==> src/rtl/keccak_squeeze_out.sv <==
// Output stage of the Keccak permutation: catches the rising edge of the core's done level,
// snapshots the leading OUT_LANES lanes and streams them out one 64-bit lane per handshake.
module keccak_squeeze_out #(
    parameter int OUT_LANES = 4
) (
    input  logic          clk,
    input  logic          rst_n,
    input  logic          dout_vld_i,
    input  logic [1599:0] state_i,
    output logic [63:0]   lane_o,
    output logic          lane_vld_o,
    input  logic          lane_rdy_i,
    output logic          last_o,
    output logic          done_o,
    output logic          overrun_o
);

    localparam int               CNT_W    = (OUT_LANES > 1) ? $clog2(OUT_LANES) : 1;
    localparam logic [CNT_W-1:0] LAST_IDX = CNT_W'(OUT_LANES - 1);

    typedef enum logic [1:0] {
        StIdle,
        StSend,
        StDone
    } state_t;

    state_t                   r_state;
    logic                     r_vld_q;
    logic [CNT_W-1:0]         r_cnt;
    logic [64*OUT_LANES-1:0]  r_buf;
    logic                     r_overrun;

    logic w_rise;
    logic w_last;

    assign w_rise = dout_vld_i & ~r_vld_q;
    assign w_last = (r_cnt == LAST_IDX);

    // Every output is a decode of registered state or a slice of the buffer, so lane_rdy_i
    // never reaches lane_vld_o combinationally and lane_o/last_o hold while stalled.
    assign lane_vld_o = (r_state == StSend);
    assign last_o     = (r_state == StSend) & w_last;
    assign done_o     = (r_state == StDone);
    assign overrun_o  = r_overrun;
    assign lane_o     = r_buf[64*r_cnt +: 64];

    generate
        if (OUT_LANES < 25) begin : g_unused
            logic w_unused_state;
            assign w_unused_state = ^state_i[1599:64*OUT_LANES];
        end
    endgenerate

    // NOTE: all state here is updated with non-blocking assignments so every register samples
    // pre-edge values; blocking assignments would let later statements see half-updated state.
    always_ff @(posedge clk or negedge rst_n) begin
        if (!rst_n) begin
            r_state   <= StIdle;
            r_vld_q   <= 1'b0;
            r_cnt     <= '0;
            r_overrun <= 1'b0;
            // NOTE: the lane buffer is reset deliberately because lane_o is defined to read 0
            // out of reset; a pure data store would normally be left unreset.
            r_buf     <= '0;
        end else begin
            r_vld_q <= dout_vld_i;
            case (r_state)
                StIdle: begin
                    if (w_rise) begin
                        r_buf   <= state_i[64*OUT_LANES-1:0];
                        r_cnt   <= '0;
                        r_state <= StSend;
                    end
                end
                StSend: begin
                    if (w_rise) r_overrun <= 1'b1;
                    if (lane_rdy_i) begin
                        if (w_last) begin
                            r_cnt   <= '0;
                            r_state <= StDone;
                        end else begin
                            r_cnt <= r_cnt + 1'b1;
                        end
                    end
                end
                StDone: begin
                    if (w_rise) r_overrun <= 1'b1;
                    r_state <= StIdle;
                end
                default: r_state <= StIdle;
            endcase
        end
    end

endmodule
==> config.mk <==
export PLATFORM = ihp-sg13g2
export DESIGN_NAME = keccak_squeeze_out
export DESIGN_NICKNAME = d
export VERILOG_FILES = /design/src/rtl/keccak_squeeze_out.sv
export SDC_FILE = /design/constraint.sdc
export NUM_CORES = 1
export LEC_CHECK = 0
export BUFFER_PORTS_ARGS = -buffer_cell sg13g2_buf_2
export CORE_AREA = 35 35 541 544
export DETAILED_ROUTE_END_ITERATION = 6
export DIE_AREA = 0 0 576 579
export MAX_ROUTING_LAYER = Metal4
export SYNTH_ARGS = -nofsm -noshare
export SYNTH_HDL_FRONTEND = slang
export SYNTH_SLANG_ARGS = --single-unit
export TNS_END_PERCENT = 1
==> constraint.sdc <==
create_clock -name clk -period 1.2 [get_ports clk]
set_clock_uncertainty 0.05 [all_clocks]
set_input_delay 0.12 -clock clk [delete_from_list [all_inputs] [get_ports clk]]
set_output_delay 0.12 -clock clk [all_outputs]
set_load 0.05 [all_outputs]
---- Yosys cells after proc, flatten, opt, wreduce, memory -nomap -nowiden ----
Cells that the tools add are included.
word-level totals
  flip-flop bits (word level) ............. 262
  input bits .............................. 1604
  output and inout port bits .............. 68
  word-level logic and storage cells ...... 31
operators by class
  add/subtract/negate cells ............... 1
  equality and inequality tests ........... 6
  shifts and indexed selects .............. 1
  mux-type cells .......................... 8
  bitwise operators ....................... 3
  reduce and logical (&&, ||, !) cells .... 7
operator list
  operator                                                                 count
  256-bit by 9-bit variable part select with 64-bit output                 1
  2-bit 2-to-1 mux                                                         6
  2-bit case mux with 2 select lines                                       2
  3-bit AND reduction                                                      2
  2-bit equality test, second input constant                               2
  2-bit by 1-bit inequality test with 1-bit output, second input constant  2
  2-bit AND reduction                                                      2
  2-bit by 1-bit adder with 2-bit output, second input constant            1
  1-bit AND                                                                2
  2-bit by 1-bit equality test with 1-bit output, second input constant    1
  2-bit zero test                                                          1
  2-bit inequality test, second input constant                             1
  2-bit nonzero test                                                       1
  2-bit OR reduction                                                       1
  1-bit NOT                                                                1

---- Longest topological paths before layout ----
Gate-level depths: netlist of run 1.
  depth after elaboration ................. 4
  gate-level depth with buffers ........... 6
  gate-level depth less buffers ........... 4

---- Worst setup path before layout of run 1 ----
No wires, ideal clock.
  path kind ............................... reg2reg
  start ................................... reg r_state[1]
  end ..................................... reg r_state[1]
  library setup time ...................... 118 ps
  data arrival time ....................... 932 ps
  data required time ...................... 1032 ps
  slack ................................... 100 ps
  cell stages (with the launch flop) ...... 5
  buffers on the path ..................... 0
  clock period less this slack ............ 1100 ps
  cells stage by stage .................... dfrbpq_1 > nand2b_1 > inv_1 > and3_1 > and2_1
between the ends
  word-level cells in the longest chain between the ends .. 3
  elaborated cells on any way between the ends .. 7
  those cells by class .................... eq/ne (4); mux (1); reduce/logical (2)
ends and longest elaborated chain
  what                                                        line  source
  start, declared                                             27    state_t r_state;
  start signal, assigned                                      58    r_state <= StIdle;
  start signal, assigned                                      72    r_state <= StSend;
  start signal, assigned                                      80    r_state <= StDone;
  2-bit by 1-bit equality test with 1-bit output *            -
  net lane_vld_o                                              11    output logic lane_vld_o,
  2-bit by 1-bit inequality test with 1-bit output (no line)  -
  3-bit AND reduction (no line)                               -
The timed path passes the listed nets; every way through them passes the cells marked *.
A chain may end at the register's enable or synchronous reset.

---- Worst setup path in the final report of run 1 ----
  start ................................... reg r_cnt[0]
  end ..................................... out lane_o[46]
between the ends
  word-level cells in the longest chain between the ends .. 1
ends and longest elaborated chain
  what                                                      line  source
  start, declared                                           29    logic [CNT_W-1:0] r_cnt;
  start signal, assigned                                    82    r_cnt <= r_cnt + 1'b1;
  256-bit by 9-bit variable part select with 64-bit output  45    assign lane_o = r_buf[64*r_cnt +: 64];
  end, declared                                             10    output logic [63:0] lane_o,
Every way passes these cells.

==> results of run 1 <==
state kept, by name, summed over array words and instances (netlist names):
name,flops
r_vld_q,1
r_state,2
r_buf,256
overrun_o,1
r_cnt,2
path summary, 6_finish.rpt:
check / startpoint / to / slack [ns]
max reg2reg: r_state[1]$_DFFE_PN0P_ / r_buf[121]$_DFFE_PN0P_ / 0.03
max: r_cnt[0]$_DFFE_PN0P_ / lane_o[46] / -0.12
min reg2reg: overrun_o$_DFFE_PN0P_ / overrun_o$_DFFE_PN0P_ / 0.24
min in group clk: dout_vld_i / overrun_o$_DFFE_PN0P_ / 0.19
max in group asynchronous: rst_n / r_state[1]$_DFFE_PN0P_ / 0.55
min: rst_n / r_buf[129]$_DFFE_PN0P_ / 0.08
kinds of logic after synthesis:
| kind of cell | synth area share, % |
|---|---|
| flops | 59.57 |
| compound gates | 0.2524 |
| mux | 32.96 |
| buf+inv | 6.669 |
| simple gates | 0.5557 |
power groups by stage:
stage | registers (W) | logic (W) | clock network, W
after floorplan | 0.0187 | 0.0105 | 0
after global placement | 0.0193 | 0.0148 | 0
after detailed placement | 0.0193 | 0.0149 | 0
after CTS | 0.0192 | 0.0171 | 0.00923
after global routing | 0.0196 | 0.0182 | 0.00958
final | 0.0193 | 0.0172 | 0.00905
metrics by stage:
stage | std cells | total power, W | TNS [ns] | worst slack [ns]
detailed placement | 1073 | 0.03419 | -9.038 | -0.2638
floorplan | 646 | 0.02921 | 0 | 0.09994
CTS | 1351 | 0.04560 | -14.45 | -0.2710
finish | 1421 | 0.04551 | -4.758 | -0.1243
global route | 1418 | 0.04741 | -14.92 | -0.2672
global placement | 1071 | 0.03408 | 0 | 0.02257
worst max-delay path, cell delays in order (launching register included):
cell and delay (ns):
dfrbpq_2 0.20, buf_16 0.10, buf_16 0.09, buf_16 0.09, mux4_1 0.25, buf_4 0.13
metal layers:
layer	share of wire [%]	vias up	wire length, um
Metal5	0	-	0
Metal4	0.99	0	750
Metal3	52	82	39440
Metal2	47	3964	35700
Metal1	-	4226	-
final cells by class:
class,count,area share [%]
diodes,35,0.5846
flip-flops and latches,262,39.39
multi-input cells,338,22.34
clock inverters,1,0.03340
inverters,1,0.02227
clock buffers,51,6.965
repair buffers,733,30.67
synth_stat cells:
master	instances	area, um^2
dfrbpq_1	262	12840
mux2_1	257	4663
mux4_1	64	2439
buf_16	26	1179
buf_2	10	90.72
buf_8	5	117.9
nand2b_1	3	27.22
a21o_1	2	25.40
and2_1	2	18.14
buf_1	2	14.52
buf_4	2	29.03
a21oi_1	1	9.072
a22oi_1	1	10.85
and2_2	1	10.89
and3_1	1	12.70
inv_1	1	5.443
nand3_1	1	9.072
nand3b_1	1	12.70
nor2_1	1	7.258
nor2b_1	1	9.072
nor2b_2	1	12.70
o21ai_1	1	9.072
what timing repair did:
action | CTS | global route
hold endpoints to repair | 262 | 33
hold buffers | 226 | 33
pin swaps | 1 | 2
setup buffers | 0 | 2
endpoints found under the setup margin | 112 | 159
resized for setup | 99 | 18
==> impl_metrics.ini, run 1 <==
[sta]
slew_headroom_pct = 90.67
layout_setup_ws_ns = -0.1243
hold_slack_ns = 0.07745
layout_min_cycle_time_ns = 1.324
rsz0062_at_grt = yes
post-route-period-util_pct = 110.4
drv_slew = 0
setup_viol = 61
drv_fanout = 0
fmax_mhz = 755.1
finalHoldViolations = 0
worst_slew_pin_slew_ns = 0.2339

[floorplanning]
tap_cells = 0
start_util_pct = 8.472
rows = 133
pin_count = 1672
coreArea_um2 = 254300
die_x_um = 576
die_h_um = 579
die-area_um2 = 333500

[power_and_ir_drop]
power_density_nw_per_um2 = 1396
combPwrFrac_pct = 37.8
peakVddDrop_mv = 18.73
switching_share_pct = 27.50
p_sw_w = 0.01251
pwr-share-seq_pct = 42.3
p_leak_nw = 14200
clkPwrFrac_pct = 19.9
internal_power_w = 0.03298

[layout]
drive_gt1_share_pct = 34.56
finish.utilization_pct = 12.81
post-route-cell-area_um2 = 32590
multi_input_area_um2 = 7279
final_common_cell = buf_2
nFillCells = 18230
area_growth_pct = 51.25
regArea_um2 = 12840
final_nets = 2983
mostFrequentLayoutCells = 299 x buf_2, 261 x dfrbpq_1, 258 x dlygate4sd3_1

[synthesis]
ys_types = 22
synth_area_um2 = 21550
netlist_instances = 646
avgSynthCellArea_um2 = 33.36
synth-seq-cells = 262
synth-seq-area-share_pct = 59.57
syn_nets = 2250
yosys_warnings = 1

[drt]
post-route-drc-count = 0
drtPass1Iterations = 4
viasPerCell = 5.821
ant_nets = 0
drt_iter0_drc = 335
vias = 8272
drt_wl_total_mm = 75.89
wl_per_cell_um = 53.40

[outcome]
outcome = complete, but fails checks
violations = setup timing

[setup_path]
crit_fanout = 8
worstPathArrival_ns = 1.15
required_ns = 1.03
cp-start-kind = flip-flop
r2r_cells = 8
cp-end-kind = output port
worstSetupPathType = flip-flop to output port

[global_routing]
grt_use_metal4_pct = 0
top_usage_layer = Metal2
use_metal2_pct = 6.097
antenna_found_initial = 43
grt_pass1_vias = 9394
grt_usage_pct = 3.976
grt_first_pass_wirelength_mm = 98.78
metal3_usage_pct = 5.473
grt_remaining_overflow = 0
grt_max_degree = 9

[placed_design]
gp_routability_congestion = 0.6769
placed_area_um2 = 25050
portBuffers = 327
dp_hpwl_mm = 59.57

[clocking]
clk_path_buf_depth = 3
cts_root_buf = buf_16
cts_sinks = 262
h-tree-depth = 3
clk_pin_slew_worst_paths_ns = 0.02
worstSkewPairLatency_ns = 0.30
cts-buffers-inserted = 43
tritoncts = done

[hold_path]
hp-class = primary input to asynchronous set/reset pin

[run]
drv_cap = 0
No activity file was read; power rests on OpenSTA's default activity.
==> run 2: changes to the inputs <==
--- a/config.mk
+++ b/config.mk
@@ -10,6 +10,7 @@
 export DETAILED_ROUTE_END_ITERATION = 6
 export DIE_AREA = 0 0 576 579
 export MAX_ROUTING_LAYER = Metal4
+export SKIP_LAST_GASP = 1
 export SYNTH_ARGS = -nofsm -noshare
 export SYNTH_HDL_FRONTEND = slang
 export SYNTH_SLANG_ARGS = --single-unit
==> run 2 against run 1 <==
Compared with the run above: clock-buffer cell count unchanged; critical path depth up 5; combinational power down 5%; highest routed layer unchanged; flip-flop and latch count unchanged; largest cell class unchanged; sequential share of layout area up 0.46 points; sequential power about the same; register-to-register slack worse by 0.21 ns; power down 1.6%; non-clock buffer count down 3; routed wire length up 0.52%; the flow still finishes with violations (setup timing); design area down 1.2%.
==> impl_metrics.ini, run 2 (same netlist as run 1, synthesis figures left out) <==
[drt]
drtPass1Iterations = 4
post-route-drc-count = 0
drt_wl_total_mm = 76.28
wl_per_cell_um = 53.79
viasPerCell = 5.828
vias = 8264
drt_iter0_drc = 326
ant_nets = 0

[floorplanning]
tap_cells = 0
start_util_pct = 8.472
pin_count = 1672
rows = 133
die_x_um = 576
die-area_um2 = 333500
die_h_um = 579
coreArea_um2 = 254300

[sta]
finalHoldViolations = 0
layout_min_cycle_time_ns = 1.461
post-route-period-util_pct = 121.7
setup_viol = 139
rsz0062_at_grt = yes
layout_setup_ws_ns = -0.2609
drv_slew = 0
slew_headroom_pct = 90.36
drv_fanout = 0
worst_slew_pin_slew_ns = 0.2418
fmax_mhz = 684.5

[clocking]
cts_sinks = 262
worstSkewPairLatency_ns = 0.30
cts_root_buf = buf_16
h-tree-depth = 3
clk_path_buf_depth = 3
clk_pin_slew_worst_paths_ns = 0.02
postCtsSetupBuffers = 0
cts-buffers-inserted = 43
tritoncts = done

[layout]
drive_gt1_share_pct = 33.91
nFillCells = 18260
largest_reg_flops = 256
mostFrequentLayoutCells = 315 x buf_2, 261 x dfrbpq_1, 258 x dlygate4sd3_1
final_common_cell = buf_2
reg_top3 = r_buf: 256 flops, r_cnt: 2 flops, r_state: 2 flops
finish.utilization_pct = 12.66
final_nets = 2980
max_flop_register = r_buf
area_growth_pct = 49.49

[global_routing]
grt_remaining_overflow = 0
grt_max_degree = 9
grt_first_pass_wirelength_mm = 99.17
grt_pass1_vias = 9370
antenna_found_initial = 43
grt_usage_pct = 3.997

[run]
drv_cap = 0

[placed_design]
portBuffers = 327
gp_routability_congestion = 0.6769
pre_cts_ws_ns = -0.2638
dp_hpwl_mm = 59.57

[setup_path]
cp-end-kind = flip-flop
worstSetupPathType = primary input to flip-flop
required_ns = 1.33
crit_fanout = 8
cp-start-kind = primary input
worstPathArrival_ns = 1.59

[power_and_ir_drop]
power_density_nw_per_um2 = 1390
peakVddDrop_mv = 20.23
p_leak_nw = 14210

[outcome]
outcome = complete, but fails checks
violations = setup timing

[hold_path]
hp-class = primary input to asynchronous set/reset pin
[run 2: cell types whose count changed in the layout (fill, tap and decap cells not counted), sizes merged]
| cell | change |
|---|---|
| buf | -3 |
[run 2: final cells by class]
type	instances	area, um^2	share of cell area [%]
multi-input cells	338	7276	22.59
clock buffers	51	2270	7.047
flip-flops and latches	262	12840	39.85
clock inverters	1	10.89	0.03380
repair buffers	730	9622	29.87
diodes	35	190.5	0.5915
inverters	1	5.443	0.01690
[run 2: through the flow]
step	hold WS, ns	cells	power, W	instance area (um^2)	TNS, ns
global route	0.03934	1415	0.04669	32190	-26.13
finish	0.07783	1418	0.04477	32210	-14.12
detailed placement	0.1767	1073	0.03419	25050	-9.038
floorplan	0.1022	646	0.02921	21550	0
global placement	0.1762	1071	0.03408	25040	0
CTS	-0.1123	1351	0.04502	31470	-23.98
[run 2: worst paths after layout]
path / startpoint / to / slack (ns) / cells after the start
max: dout_vld_i / r_buf[121]$_DFFE_PN0P_ / -0.26 / 10
min: rst_n / r_buf[129]$_DFFE_PN0P_ / 0.08 / 2
max reg2reg: r_state[1]$_DFFE_PN0P_ / r_buf[121]$_DFFE_PN0P_ / -0.18 / 8
min reg2reg: overrun_o$_DFFE_PN0P_ / overrun_o$_DFFE_PN0P_ / 0.24 / 1
max in group asynchronous: rst_n / r_state[1]$_DFFE_PN0P_ / 0.56 / 4
min in group clk: overrun_o$_DFFE_PN0P_ / overrun_o$_DFFE_PN0P_ / 0.24 / 1
[run 2: critical path: stages]
cell and delay, ns:
buf_2 0.05, dlygate4sd3_1 0.36, nor2b_2 0.11, and2_2 0.17
buf_16 0.12, buf_8 0.09, buf_8 0.07, buf_1 0.21
buf_1 0.13, mux2_1 0.15
[run 2: what timing repair did]
| action | 4_1_cts | 5_1_grt |
|---|---|---|
| hold endpoints to repair | 262 | 32 |
| endpoints found under the setup margin | 112 | 156 |
| resized for setup | 59 | 5 |
| hold buffers | 226 | 32 |
[run 2: power by group]
| part | switching (W) | internal, W |
|---|---|---|
| combinational | 0.00794 | 0.00850 |
| sequential | 0.00155 | 0.0177 |
| clock | 0.00297 | 0.00606 |
| total | 0.0125 | 0.0323 |
[run 2: routing by layer]
metal	vias to the layer above	wire, um	GRT usage, %
Metal2	3934	36160	6.197
Metal4	0	754	0
Metal3	103	39360	5.447
Metal5	-	0	-
Metal1	4227	-	-
